## src/rtl/uart_pkg.sv

```systemverilog
// Shared types and helpers for the UART transmit framer.
package uart_pkg;

  typedef enum logic [2:0] {
    IDLE   = 3'd0,
    SYNC   = 3'd1,
    START  = 3'd2,
    DATA   = 3'd3,
    PARITY = 3'd4,
    STOP   = 3'd5
  } uart_tx_state_t;

  localparam int unsigned DATA_BITS_MIN = 5;
  localparam int unsigned DATA_BITS_MAX = 9;
  localparam int unsigned STOP_BITS_MIN = 1;
  localparam int unsigned STOP_BITS_MAX = 2;

  // Bit periods in one frame after SYNC: start + data + optional parity + stop.
  function automatic int unsigned frame_len(input int unsigned data_bits,
                                            input int unsigned stop_bits,
                                            input logic        parity);
    return 32'(1) + data_bits + 32'(parity) + stop_bits;
  endfunction

endpackage

```

## src/rtl/uart_tx_framer_piso_shift.sv

```systemverilog
// Parallel-load, right-shift register feeding the serial data bit (LSB first).
module piso_shift #(
  parameter int unsigned WIDTH = 8
) (
  input  logic             clk,
  input  logic             rst,
  input  logic             load,
  input  logic             shift,
  input  logic [WIDTH-1:0] din,
  output logic             sout
);

  logic [WIDTH-1:0] q;

  always_ff @(posedge clk or posedge rst) begin
    if (rst) begin
      q <= '0;
    end else if (load) begin
      q <= din;
    end else if (shift) begin
      q <= {1'b0, q[WIDTH-1:1]};
    end
  end

  assign sout = q[0];

endmodule

```

## src/rtl/uart_tx_framer.sv

```systemverilog
// UART transmit framer: start, DATA_BITS data (LSB first), optional even parity, STOP_BITS stop.
// Even parity bit is present only when UART_TX_PARITY_EN is defined.
module uart_tx_framer
  import uart_pkg::*;
#(
  parameter int unsigned DATA_BITS = 8,
  parameter int unsigned STOP_BITS = 1
) (
  input  logic                 clk,
  input  logic                 r,
  input  logic                 tick,
  input  logic [DATA_BITS-1:0] in_data,
  input  logic                 in_valid,
  output logic                 in_ready,
  output logic                 tx,
  output logic                 busy
);

  localparam int unsigned CNT_W = $clog2(DATA_BITS + 1);

  localparam logic [2:0] ST_IDLE   = 3'(IDLE);
  localparam logic [2:0] ST_SYNC   = 3'(SYNC);
  localparam logic [2:0] ST_START  = 3'(START);
  localparam logic [2:0] ST_DATA   = 3'(DATA);
`ifdef UART_TX_PARITY_EN
  localparam logic [2:0] ST_PARITY = 3'(PARITY);
`endif
  localparam logic [2:0] ST_STOP   = 3'(STOP);

  logic [2:0]       state_q, state_d;
  logic [CNT_W-1:0] cnt_q, cnt_d;
  logic             tx_d, in_ready_d, busy_d;
  logic             load, shift, shift_out;

  piso_shift #(
    .WIDTH (DATA_BITS)
  ) u_shift (
    .clk   (clk),
    .rst   (r),
    .load  (load),
    .shift (shift),
    .din   (in_data),
    .sout  (shift_out)
  );

`ifdef UART_TX_PARITY_EN
  logic parity_q;

  // Even parity of the accepted byte, captured alongside the shift register load.
  always_ff @(posedge clk or posedge r) begin
    if (r) begin
      parity_q <= 1'b0;
    end else if (load) begin
      parity_q <= ^in_data;
    end
  end
`endif

  // Next-state and next-output logic; tx/in_ready/busy are registered below.
  always_comb begin
    state_d = state_q;
    cnt_d   = cnt_q;
    tx_d    = tx;
    load    = 1'b0;
    shift   = 1'b0;
    case (state_q)
      ST_IDLE: begin
        tx_d = 1'b1;
        if (in_valid && in_ready) begin
          state_d = ST_SYNC;
          load    = 1'b1;
        end
      end
      ST_SYNC: begin
        if (tick) begin
          state_d = ST_START;
          tx_d    = 1'b0;
        end
      end
      ST_START: begin
        if (tick) begin
          state_d = ST_DATA;
          tx_d    = shift_out;
          shift   = 1'b1;
          cnt_d   = CNT_W'(DATA_BITS - 1);
        end
      end
      ST_DATA: begin
        if (tick) begin
          if (cnt_q == '0) begin
`ifdef UART_TX_PARITY_EN
            state_d = ST_PARITY;
            tx_d    = parity_q;
`else
            state_d = ST_STOP;
            tx_d    = 1'b1;
            cnt_d   = CNT_W'(STOP_BITS - 1);
`endif
          end else begin
            tx_d  = shift_out;
            shift = 1'b1;
            cnt_d = cnt_q - CNT_W'(1);
          end
        end
      end
`ifdef UART_TX_PARITY_EN
      ST_PARITY: begin
        if (tick) begin
          state_d = ST_STOP;
          tx_d    = 1'b1;
          cnt_d   = CNT_W'(STOP_BITS - 1);
        end
      end
`endif
      ST_STOP: begin
        tx_d = 1'b1;
        if (tick) begin
          if (cnt_q == '0) begin
            state_d = ST_IDLE;
          end else begin
            cnt_d = cnt_q - CNT_W'(1);
          end
        end
      end
      default: begin
        state_d = ST_IDLE;
        tx_d    = 1'b1;
      end
    endcase
    in_ready_d = (state_d == ST_IDLE);
    busy_d     = (state_d != ST_IDLE);
  end

  always_ff @(posedge clk or posedge r) begin
    if (r) begin
      state_q  <= ST_IDLE;
      cnt_q    <= '0;
      tx       <= 1'b1;
      in_ready <= 1'b1;
      busy     <= 1'b0;
    end else begin
      state_q  <= state_d;
      cnt_q    <= cnt_d;
      tx       <= tx_d;
      in_ready <= in_ready_d;
      busy     <= busy_d;
    end
  end

endmodule

```

## config.mk

```make
export PLATFORM = asap7
export DESIGN_NAME = uart_tx_framer
export DESIGN_NICKNAME = d
export VERILOG_FILES = /design/src/rtl/uart_pkg.sv /design/src/rtl/uart_tx_framer_piso_shift.sv /design/src/rtl/uart_tx_framer.sv
export SDC_FILE = /design/constraint.sdc
export NUM_CORES = 1
export LEC_CHECK = 0
export BUFFER_PORTS_ARGS = -buffer_cell BUFx2_ASAP7_75t_R
export CORE_MARGIN = 0.75
export CORE_UTILIZATION = 54
export CORNER = TC
export DETAILED_ROUTE_END_ITERATION = 16
export PLACE_DENSITY = 0.78
export SLEW_MARGIN = 0
export SYNTH_ARGS = -nofsm -noshare
export SYNTH_HDL_FRONTEND = slang
export SYNTH_SLANG_ARGS = --single-unit
```

## constraint.sdc

```tcl
# times in ps, capacitances in fF
create_clock -name clk -period 540 [get_ports clk]
set_input_delay 54 -clock clk [delete_from_list [all_inputs] [get_ports clk]]
set_output_delay 54 -clock clk [all_outputs]
set_load 2 [all_outputs]
```

== Word-level counts from Yosys, hierarchy flattened ==
Cells that the tools add are included.
Storage, ports and cells
  memories kept: 0
  bits in read-only memories: 0
  bits in latches: 0
  output and inout port bits: 3
  bits of input ports: 12
  register bits after elaboration: 18
  RAM bits: 0
Operators by class
  reduce and logical (&&, ||, !) cells: 9
  eq/ne operators: 9
  bitwise operators: 0
  div/mod/pow operators: 0
  magnitude comparators: 0
  muxes and demuxes: 27
  shift operators: 0
  multiply operators: 0
  add/sub/neg operators: 1
Operators by type and width (number)
  two-way mux 3 bit: 7
  two-way mux 4 bit: 5
  two-way mux 8 bit: 2
  case mux 3 bit (5 select lines): 1
  case mux 4 bit (3 select lines): 1
  inequality test 2 bit (second input constant): 5
  two-way mux 1 bit: 9
  == test 3 x 2 -> 1 bit (second input constant): 2
  logical NOT 3 bit: 2
  nonzero test 3 bit: 2
  AND reduction 5 bit: 1
  logical NOT 4 bit: 1
  subtractor 4 x 1 -> 4 bit (second input constant): 1
  == test 3 x 1 -> 1 bit (second input constant): 1
  == test 3 bit (second input constant): 1
  case mux 1 bit (3 select lines): 1
  AND reduction 3 bit: 1
  case mux 1 bit (2 select lines): 1
  nonzero test 2 bit: 1
  logical AND 1 bit: 1

== Depth between registers and ports, before layout ==
Gate-level depths: netlist of the first run.
  depth in word-level cells: 6
  depth in mapped cells: 7

== By module ==
A second synthesis of the first run with hierarchy kept.
Unflattened totals
  cell total of the unflattened synthesis: 112
  area total of the unflattened synthesis: 15.776 µm²
By module, submodules not included
  uart_tx_framer: seq. area each 3.791 µm², area each 9.594 µm², cells each 69, times used 1
  piso_shift: seq. area each 3.033 µm², area each 6.182 µm², cells each 43, times used 1

== Worst setup path after synthesis of the first run ==
Ideal clock, no wire load.
  kind: reg-to-reg
  from: reg cnt_q[0]
  to: reg cnt_q[1]
  stages on the path, launching flop included: 6
  slack: 294.9 ps
  clock period less this slack: 245.1 ps
  data arrival time: 226.1 ps
  required time: 521.1 ps
  library setup time: 18.9 ps
  cells stage by stage: DFFASRHQNx1 -> AND4x1 -> BUFx4f -> OR5x1 -> NAND2x1 -> AO22x2
On the way
  cells in the longest elaborated chain, start to end: 4
  elaborated cells between the ends (all ways): 9
  classes of those cells: 1 x add/sub; 1 x eq/ne; 5 x mux; 2 x reduce/logical
RTL lines
  start, declared: line uart_tx_framer.sv:31  | logic [CNT_W-1:0] cnt_q, cnt_d;
  start signal, assigned: line uart_tx_framer.sv:143  | cnt_q <= cnt_d;
  subtractor 4 x 1 -> 4 bit or logical NOT 4 bit (tied branches)
  two-way mux 4 bit (on tied branches): line uart_tx_framer.sv:118, uart_tx_framer.sv:90
  two-way mux 4 bit (on tied branches): line uart_tx_framer.sv:117, uart_tx_framer.sv:89
  case mux 4 bit (3 select lines): line uart_tx_framer.sv:66  | case (state_q)
Parallel ways exist; a longest one is shown, timed or not. The select of a mux whose other input is x is not followed.
A chain may end at the register's enable or synchronous reset.

== Final worst setup path of the first run ==
  from: reg state_q[2]
  to: reg u_shift.q[7]
On the way
  cells in the longest elaborated chain, start to end: 3
  elaborated cells between the ends (all ways): 7
  classes of those cells: 2 x eq/ne; 3 x mux; 2 x reduce/logical
RTL lines
  start, declared: line uart_tx_framer.sv:30  | logic [2:0] state_q, state_d;
  start signal, assigned: line uart_tx_framer.sv:142  | state_q <= state_d;
  == test 3 x 2 -> 1 bit or logical NOT 3 bit (tied branches): line uart_tx_framer.sv:66
  case mux 1 bit (2 select lines) or two-way mux 1 bit (tied branches): line uart_tx_framer.sv:66
  nonzero test 2 bit (no source line) or two-way mux 8 bit (tied branches)
  end signal, assigned: line uart_tx_framer_piso_shift.sv:19  | q <= din;
  end signal, assigned: line uart_tx_framer_piso_shift.sv:21  | q <= {1'b0, q[WIDTH-1:1]};
  end, declared: line uart_tx_framer_piso_shift.sv:13  | logic [WIDTH-1:0] q;
Parallel ways exist; a longest one is shown, timed or not.

==> summary.md, run 1 <==
| Metric | Value |
|---|---|
| CTS tree | built |
| FF-to-FF path depth | 4 |
| CTS Buffer Depth | 2 |
| Vias in the first global route | 1059 |
| First-pass GRT wire length | 457 microns |
| Sequential Power Share | 0.428 |
| Worst-Margin Slew | 157.2 ps |
| Clock Power Share | 0.106 |
| Setup CP Type | reg2reg |
| Post-cts resize count | 0 |
| Post-Syn Instances | 122 |
| Synth top area share | 0.4105 |
| Psw | 0.05808 mW |
| Routability cong. | 0.4756 |
| Max_slew headroom | 0.5087 |
| Simple-gate portion of the synthesized area | 0.1351 |
| HPWL Detailed | 199.2 microns |
| FF-to-FF End | u_shift.q[7] |
| Setup Skew | 4.472 ps |
| Fraction of registers with async set/reset | 1.000 |
| CP Data Arrival Time | 349 ps |
| Via count | 1206 |
| Synth area leader | DFFASRHQNx1 |
| Switching Share | 0.3649 |
| CP Capture Point | u_shift.q[7] |
| Peak fanout along the critical path | 16 |
| Synth warn | 1 |
| Worst Setup SP | state_q[2] |
| DR iter-0 viols | 47 |
| Crit. End Element | flip-flop |
| Drt drc | 0 |
| Final #Nets | 162 |
| Initial Util | 0.5588 |
| Distinct cell type count after synthesis | 26 |
| Max frequency | 3.243 GHz |
| Adder-Cell Fraction of Synth Area | 0 |
| Chip Width | 7.047 microns |
| Cts bufs inserted | 3 |
| Leakage | 12.33 nW |
| Final antenna-violating net count | 0 |
| Main combinational cell family by area after synthesis | compound AO/OA/AOI/OAI gates |
| Post-CTS Setup Repair Bufs | 0 |
| PortBufs | 14 |
| CTS H-tree depth | 1 |
| Placed instance count | 185 |
| R2r startpoint | state_q[2] |
| Top cells by count, synth | 19 x INVx1, 18 x DFFASRHQNx1, 13 x AO21x1 |
| Worst skew pair latency | 44 ps |
| Chip Height | 7.047 microns |
| Peak supply drop | 3.731 mV |
| Pint | 0.1011 mW |
| Antenna diode count | 0 |
| Total grt overflow | 0 |
| Synth area leaders | DFFASRHQNx1 41%, AO221x1 7.9%, OA21x2 7.4%, AOI21x1 7.0%, AO21x1 6.8% |
| Reg clk slew, reported paths | 27 ps |
| Element type at the critical path start | flip-flop |
| XOR/XNOR Fraction of Synth Area | 0.009649 |
| MaxCap Viol Count | 0 |
| HP Class | in2reg |
| Yosys reg bits | 18 |
| Avg Inst Size Synth | 0.1362 sq um |
| Drt pass-1 iters | 4 |
| RSZ-0062 raised after global routing | false |
| Final worst-path cycle share | 0.5710 |
| Core ar. | 29.74 sq um |
| Routed len/inst | 1.410 microns |
| Worst EP required | 581 ps |
| Via/cell ratio | 6.415 |
| Share of layout cells above drive strength 1 | 0.2838 |
| IO Pins | 15 |
| Clock Tree Root | BUFx2 |
| Post-Route WL | 265 microns |
| Setup TNS | 0 ps |
| Pins Over Slew Limit | 0 |
| Synthesized cell area | 16.62 sq um |
| Area growth syn-to-layout | 13.77% |
| Die area | 49.66 sq um |
| Post-cts hold buffer count | 0 |
| Non-Filler Instances | 188 |
| Status | finished clean |
| Combinational power share | 0.466 |
| Pwr dens | 8417 nW/um^2 |
| Tmin final | 308.4 ps |
| Gr usage total | 0.07080 |
| Largest net degree at the start of global routing | 19 |
| Synth Flop Type | DFFASRHQNx1 |
| Final hold viol count | 0 |
| R2R Setup Slk | 232 ps |
| Most frequent cell after synthesis | INVx1 |
| Row count | 20 |
| Compound-Gate Fraction of Synth Area | 0.3368 |
| Sequential area share after synthesis | 0.4105 |
| Count of endpoints failing setup in the final report | 0 |
| Clk sink count | 18 |
## critical path: stages (launching register included)
cell,delay (ps)
DFFASRHQNx1,100
AND4x1,93
AND2x4,45
AOI21x1,24
AO32x1,41
## logic make-up (layout without fill, tap and decap cells)
family / Yosys count / count (layout)
xor+xnor: 1 / 1
other cells: 1 / 18
buf+inv: 28 / 37
flops: 18 / 18
compound gates: 50 / 50
simple gates: 24 / 24
## stage by stage
stage	setup slack [ps]	total power, mW	cell area [sq um]	util	hold slack, ps
after global routing	218.9	0.1660	18.91	0.6358	27.08
after floorplan	294.9	0.1386	17.36	-	53.36
after CTS	234.4	0.1596	18.91	0.6358	28.90
after detailed placement	235.3	0.1432	18.69	0.6284	56.57
final	231.7	0.1592	18.91	0.6358	30.41
after global placement	243.7	0.1419	18.69	0.6284	56.02
## final cells by class
type / instances / area (sq um)
clock buffer: 3 / 0.2187
fill: 172 / 10.83
inverter: 20 / 0.8894
multi-input combinational: 75 / 8.004
sequential: 18 / 6.823
tap: 40 / 1.166
tie: 18 / 0.7873
timing repair buffer: 14 / 1.021
## how the worst min path moves through the flow
stage | cells past startpoint | start | end | slack [ps]
after floorplan | 1 | cnt_q[3] | cnt_q[3] | 53
after global placement | 1 | cnt_q[3] | cnt_q[3] | 56
after detailed placement | 1 | cnt_q[3] | cnt_q[3] | 57
after CTS | 2 | in_data[7] | u_shift.q[7] | 29
after global routing | 2 | in_data[7] | u_shift.q[7] | 27
final | 2 | in_data[7] | u_shift.q[7] | 30
## routing by layer
layer / vias to the layer above / wire [microns] / GRT usage
M2: 637 / 104 / 0.1787
M3: 95 / 124 / 0.1274
M1: 461 / - / -
M6: 0 / 0 / 0
M4: 13 / 26 / 0.02017
M7: - / 0 / 0
M5: 0 / 9 / 0.02348
## flip-flops by register name, summed over array words and instances, names as in the netlist
signal,cells
busy,1
tx,1
state_q,3
in_ready,1
cnt_q,4
u_shift.q,8
## power groups by stage
stage	logic, mW	clock network (mW)	registers [mW]
4_1_cts	0.0740	0.0174	0.0682
6_report	0.0742	0.0168	0.0681
3_5_place_dp	0.0738	0	0.0694
5_1_grt	0.0784	0.0182	0.0693
2_1_floorplan	0.0743	0	0.0643
3_3_place_gp	0.0726	0	0.0693
## layout by cell type (no fill, tap or decap)
| cell | n |
|---|---|
| AND2x2 | 3 |
| AND2x4 | 1 |
| AND3x1 | 3 |
| AND3x2 | 1 |
| AND4x1 | 3 |
| AO21x1 | 13 |
| AO221x1 | 9 |
| AO22x2 | 2 |
| AO32x1 | 2 |
| AOI21x1 | 10 |
| BUFx2 | 17 |
| DFFASRHQNx1 | 18 |
| INVx1 | 19 |
| INVx2 | 1 |
| NAND2x1 | 4 |
| NOR2x1 | 1 |
| OA21x2 | 12 |
| OAI21x1 | 2 |
| OR2x2 | 4 |
| OR3x1 | 3 |
| OR5x1 | 1 |
| TIEHIx1 | 18 |
| XNOR2x2 | 1 |
(Power assumes the default switching activity.)
==> run 2: changes to the inputs <==
Clock period 540 ps to 320 ps, I/O delays scaled along.
==> run 2 against run 1 <==
Net effect:
- global-route usage grew 0.10 points
- via count grew 1.7%
- combinational power grew 75%
- sequential cell count is the same
- clock skew shrank 0.41 ps
- design area grew 0.92%
- utilization grew 0.59 points
- clock power grew 72%
- die area is the same
- register-to-register slack lost 180 ps
- sequential share of layout area shrank 0.33 points
- maximum frequency grew 13%
- critical path type unchanged
==> summary.md, run 2 (synthesis results as in run 1) <==
| Metric | Value |
|---|---|
| R2R Setup Slk | 48 ps |
| Largest register FFs | 8 |
| Routed len/inst | 1.405 microns |
| IO Pins | 15 |
| Clock Tree Root | BUFx2 |
| FF-to-FF End | u_shift.q[7] |
| Largest net degree at the start of global routing | 19 |
| Register area | 6.823 sq um |
| Worst-Margin Slew | 159.2 ps |
| Worst EP required | 348 ps |
| CTS Buffer Depth | 2 |
| PortBufs | 14 |
| RSZ-0062 raised after global routing | false |
| Worst skew pair latency | 44 ps |
| Fin area | 19.09 sq um |
| Final #Nets | 164 |
| Setup WS post-layout | 48.30 ps |
| Core ar. | 29.74 sq um |
| Gr usage total | 0.07184 |
| Post-cts resize count | 0 |
| Max frequency | 3.681 GHz |
| Setup TNS | 0 ps |
| Combinational power share | 0.479 |
| Die area | 49.66 sq um |
| Final worst-path cycle share | 0.8491 |
| DR WL M3 | 132 microns |
| Share of layout cells above drive strength 1 | 0.2933 |
| M2 Routed Length | 96 microns |
| CTS H-tree depth | 1 |
| Psw | 0.09983 mW |
| Sequential Power Share | 0.415 |
| Critical Path Slowest Stage Cell | DFFASRHQNx1 |
| Footprint of the multi-input gates | 8.004 sq um |
| Max_slew headroom | 0.5025 |
| First-pass GRT wire length | 470 microns |
| M4 wire length | 33 microns |
| MaxCap Viol Count | 0 |
| Chip Height | 7.047 microns |
| CP Data Arrival Time | 299 ps |
| Count of endpoints failing setup in the final report | 0 |
| Commonest cells after routing, fill and taps aside | 19 x INVx1, 18 x DFFASRHQNx1, 18 x TIEHIx1, 17 x BUFx2, 13 x AO21x1 |
| Hold Path Sink | u_shift.q[7] |
| Area after DPL | 18.87 sq um |
| Routability cong. | 0.4875 |
| Row count | 20 |
| R2r startpoint | cnt_q[0] |
| Pwr dens | 14260 nW/um^2 |
| Crit. End Element | flip-flop |
| HPWL Detailed | 205.1 microns |
| Status | finished clean |
| Tmin final | 271.7 ps |
| Peak fanout along the critical path | 8 |
| CP bufs+invs | 0 |
| Post-cts hold buffer count | 0 |
| Critical path cell sequence | AND4x1 -> NAND2x1 -> AOI21x1 -> AO32x1 |
| Placed instance count | 187 |
| Initial Util | 0.5588 |
| Cts bufs inserted | 3 |
| Pint | 0.1724 mW |
| Top flop regs | u_shift.q x8, cnt_q x4, state_q x3 |
| DR iter-0 viols | 58 |
| Via/cell ratio | 6.453 |
| Setup CP Type | reg2reg |
| Non-Filler Instances | 190 |
| Clock Power Share | 0.106 |
| Leakage | 12.66 nW |
| Element type at the critical path start | flip-flop |
| Reg clk slew, reported paths | 30 ps |
| Pins Over Slew Limit | 0 |
| FF-to-FF path depth | 4 |
| Final hold viol count | 0 |
| Clk sink count | 18 |
| WHS Path Cells | 2 |
| Drt pass-1 iters | 4 |
| Slowest cell delay on critical path | 73 ps |
| Crit. path cell count | 4 |
| Vias in the first global route | 1136 |
| Worst hold start | in_data[7] |
| Reg with most FFs | u_shift.q |
| Via count | 1226 |
| Setup Skew | 4.064 ps |
| Total grt overflow | 0 |
| Area growth syn-to-layout | 14.83% |
| Largest delay share family, worst path | simple AND/OR/NAND/NOR gates |
| Filler instances | 170 |
| Worst slack, placed | 52.81 ps |
| Antenna diode count | 0 |
| Drt drc | 0 |
| Peak supply drop | 6.650 mV |
| Switching Share | 0.3667 |
| Post-CTS Setup Repair Bufs | 0 |
| HP Class | in2reg |
| Post-Route WL | 267 microns |
| CTS tree | built |
| Chip Width | 7.047 microns |
| Final antenna-violating net count | 0 |
| Commonest non-fill, non-tap cell in the layout | INVx1 |
==> run 2: cell count changes in the layout (fill, tap and decap cells not counted), sizes merged <==
cell  previous run  this run
BUF             17        19
==> run 2: cell type report <==
class,count,share of cell area
clock buffer,3,0.01146
sequential,18,0.3575
tie,18,0.04125
timing repair buffer,16,0.06264
multi-input combinational,75,0.4194
inverter,20,0.04660
tap,40,0.06112
==> run 2: worst max-delay path by stage <==
stage	slack (ps)	start	to
floorplan	75	cnt_q[0]	cnt_q[1]
global placement	58	cnt_q[0]	u_shift.q[7]
detailed placement	53	cnt_q[0]	u_shift.q[7]
CTS	51	cnt_q[0]	u_shift.q[7]
global route	36	cnt_q[0]	u_shift.q[7]
finish	48	cnt_q[0]	u_shift.q[7]
==> run 2: worst register-to-register path, stage by stage, from the launching register on <==
cell         delay (ps)
DFFASRHQNx1          73
AND4x1               66
NAND2x1              41
AOI21x1              40
AO32x1               37
==> run 2: power groups by stage <==
stage / Clock, mW / Combinational (mW) / Sequential [mW]
floorplan: 0 / 0.125 / 0.108
global placement: 0 / 0.128 / 0.114
detailed placement: 0 / 0.129 / 0.115
CTS: 0.0290 / 0.130 / 0.113
global route: 0.0311 / 0.138 / 0.115
finish: 0.0289 / 0.130 / 0.113
==> run 2: through the flow <==
step           total power, mW  hold WS (ps)    util
3_3_place_gp            0.2422         57.22  0.6343
3_5_place_dp            0.2446         58.34  0.6343
4_1_cts                 0.2719         5.404  0.6417
5_1_grt                 0.2839         3.881  0.6417
2_1_floorplan           0.2339         42.09       -
6_report                0.2722         5.631  0.6417
==> run 2: metal layers <==
metal / part of all wire / track usage / up-vias
M7: 0 / 0 / -
M6: 0 / 0 / 0
M5: 0.019 / 0.01478 / 0
M4: 0.12 / 0.01681 / 14
M3: 0.49 / 0.1339 / 107
M2: 0.36 / 0.1873 / 640
M1: - / - / 465
==> run 3: changes to the inputs <==
Clock period 320 ps to 280 ps, I/O delays scaled along.
==> run 3 against run 2 <==
Net effect:
- design area grew 2.7%
- register-to-register slack got worse by 21 ps
- non-clock buffer count increased by 6
- die area unchanged
- clock power increased by 15%
- sequential cell count unchanged
- routed wire length is 10% higher
- clock skew decreased by 0.76 ps
- global-route usage increased by 0.53 points
- utilization is 1.7 points higher
- largest cell class unchanged
- cell count grew 3.2%
- largest power group unchanged
==> summary.md, run 3 (synthesis results as in run 1) <==
| Metric | Value |
|---|---|
| Status | finished clean |
| Via count | 1249 |
| Die area | 49.66 sq um |
| Top flop regs | u_shift.q x8, cnt_q x4, state_q x3 |
| CTS Buffer Depth | 2 |
| Clock Tree Root | BUFx2 |
| M2 Routed Length | 109 microns |
| DR iter-0 viols | 10 |
| Peak supply drop | 7.730 mV |
| RSZ-0062 raised after global routing | false |
| Crit. End Element | flip-flop |
| DR WL M3 | 148 microns |
| Peak fanout along the critical path | 9 |
| Row count | 20 |
| Core ar. | 29.74 sq um |
| Commonest non-fill, non-tap cell in the layout | INVx1 |
| Via/cell ratio | 6.372 |
| Area growth syn-to-layout | 17.90% |
| Antenna diode count | 0 |
| Post-cts resize count | 0 |
| Final antenna-violating net count | 0 |
| HP Class | in2reg |
| Chip Height | 7.047 microns |
| Tmin final | 252.7 ps |
| Setup Skew | 3.305 ps |
| Area after DPL | 19.30 sq um |
| Clk sink count | 18 |
| Largest delay share family, worst path | flip-flops |
| FF-to-FF path depth | 4 |
| Worst skew pair latency | 44 ps |
| Cts bufs inserted | 3 |
| M4 wire length | 28 microns |
| Slowest cell delay on critical path | 82 ps |
| Final hold viol count | 0 |
| Routed len/inst | 1.505 microns |
| IO Pins | 15 |
| Commonest cells after routing, fill and taps aside | 19 x INVx1, 18 x DFFASRHQNx1, 18 x TIEHIx1, 18 x BUFx2, 13 x AO21x1 |
| Initial Util | 0.5588 |
| Placed instance count | 192 |
| Crit. path cell count | 4 |
| Post-Route WL | 295 microns |
| Critical Path Slowest Stage Cell | DFFASRHQNx1 |
| WHS Path Cells | 2 |
| Post-CTS Setup Repair Bufs | 0 |
| CP bufs+invs | 1 |
| Count of endpoints failing setup in the final report | 0 |
| Vias in the first global route | 1177 |
| Reg with most FFs | u_shift.q |
| Chip Width | 7.047 microns |
| HPWL Detailed | 225.5 microns |
| PortBufs | 14 |
| Gr usage total | 0.07717 |
| Final #Nets | 170 |
| Post-cts hold buffer count | 1 |
| Worst EP required | 320 ps |
| Setup CP Type | reg2reg |
| CTS H-tree depth | 1 |
| Largest net degree at the start of global routing | 17 |
| Total grt overflow | 0 |
| Non-Filler Instances | 196 |
| Worst-Margin Slew | 82.30 ps |
| Final worst-path cycle share | 0.9027 |
| Drt drc | 0 |
| Max frequency | 3.957 GHz |
| Leakage | 13.55 nW |
| Share of layout cells above drive strength 1 | 0.3205 |
| Largest register FFs | 8 |
| Fin area | 19.60 sq um |
| Max_slew headroom | 0.7428 |
| Setup TNS | 0 ps |
| Element type at the critical path start | flip-flop |
| CP Data Arrival Time | 293 ps |
| Pins Over Slew Limit | 0 |
| MaxCap Viol Count | 0 |
| First-pass GRT wire length | 495 microns |
| Routability cong. | 0.4956 |
| Drt pass-1 iters | 4 |
| Critical path cell sequence | INVx1 -> AND3x2 -> AOI21x1 -> AO32x1 |
| Pwr dens | 16170 nW/um^2 |
| CTS tree | built |
| Reg clk slew, reported paths | 29 ps |
| Tot Pwr | 0.3168 mW |
-- run 3: changes by cell type in the layout (fill, tap and decap cells not counted), sizes merged --
cell / delta
BUF: +6
-- run 3: layout make-up --
class | instances | area, sq um
clock buffer | 3 | 0.2187
sequential | 18 | 6.823
multi-input combinational | 75 | 8.004
timing repair buffer | 22 | 1.706
inverter | 20 | 0.8894
fill | 154 | 10.15
tap | 40 | 1.166
tie | 18 | 0.7873
-- run 3: worst paths after layout --
kind | startpoint | slack [ps] | end
max in group asynchronous | r | 201 | u_shift.q[0]
hold reg to reg | cnt_q[3] | 54 | cnt_q[3]
hold / removal | in_data[7] | 4 | u_shift.q[7]
setup / recovery | state_q[1] | 27 | u_shift.q[7]
setup reg to reg | state_q[1] | 27 | u_shift.q[7]
min in group asynchronous | r | 11 | cnt_q[2]
-- run 3: routing by layer --
layer,vias up,global-route usage,share of wire
M7,-,0,0
M6,0,0,0
M5,0,0.01913,0.027
M4,15,0.02017,0.095
M3,84,0.1662,0.50
M2,673,0.1696,0.37
M1,477,-,-
-- run 3: power breakdown --
part / leakage, nW / internal [mW] / switching (mW)
registers: 3.26 / 0.106 / 0.0218
logic: 10.1 / 0.0839 / 0.0720
clock network: 0.205 / 0.0112 / 0.0221
total: 13.5 / 0.201 / 0.116
-- run 3: through the flow --
stage / setup slack, ps / utilization / hold slack, ps
after floorplan: 34.94 / - / 38.09
after CTS: 29.80 / 0.6588 / 3.146
after global routing: 19.64 / 0.6588 / 1.820
after global placement: 39.54 / 0.6490 / 48.07
final: 27.25 / 0.6588 / 4.111
after detailed placement: 36.13 / 0.6490 / 47.65
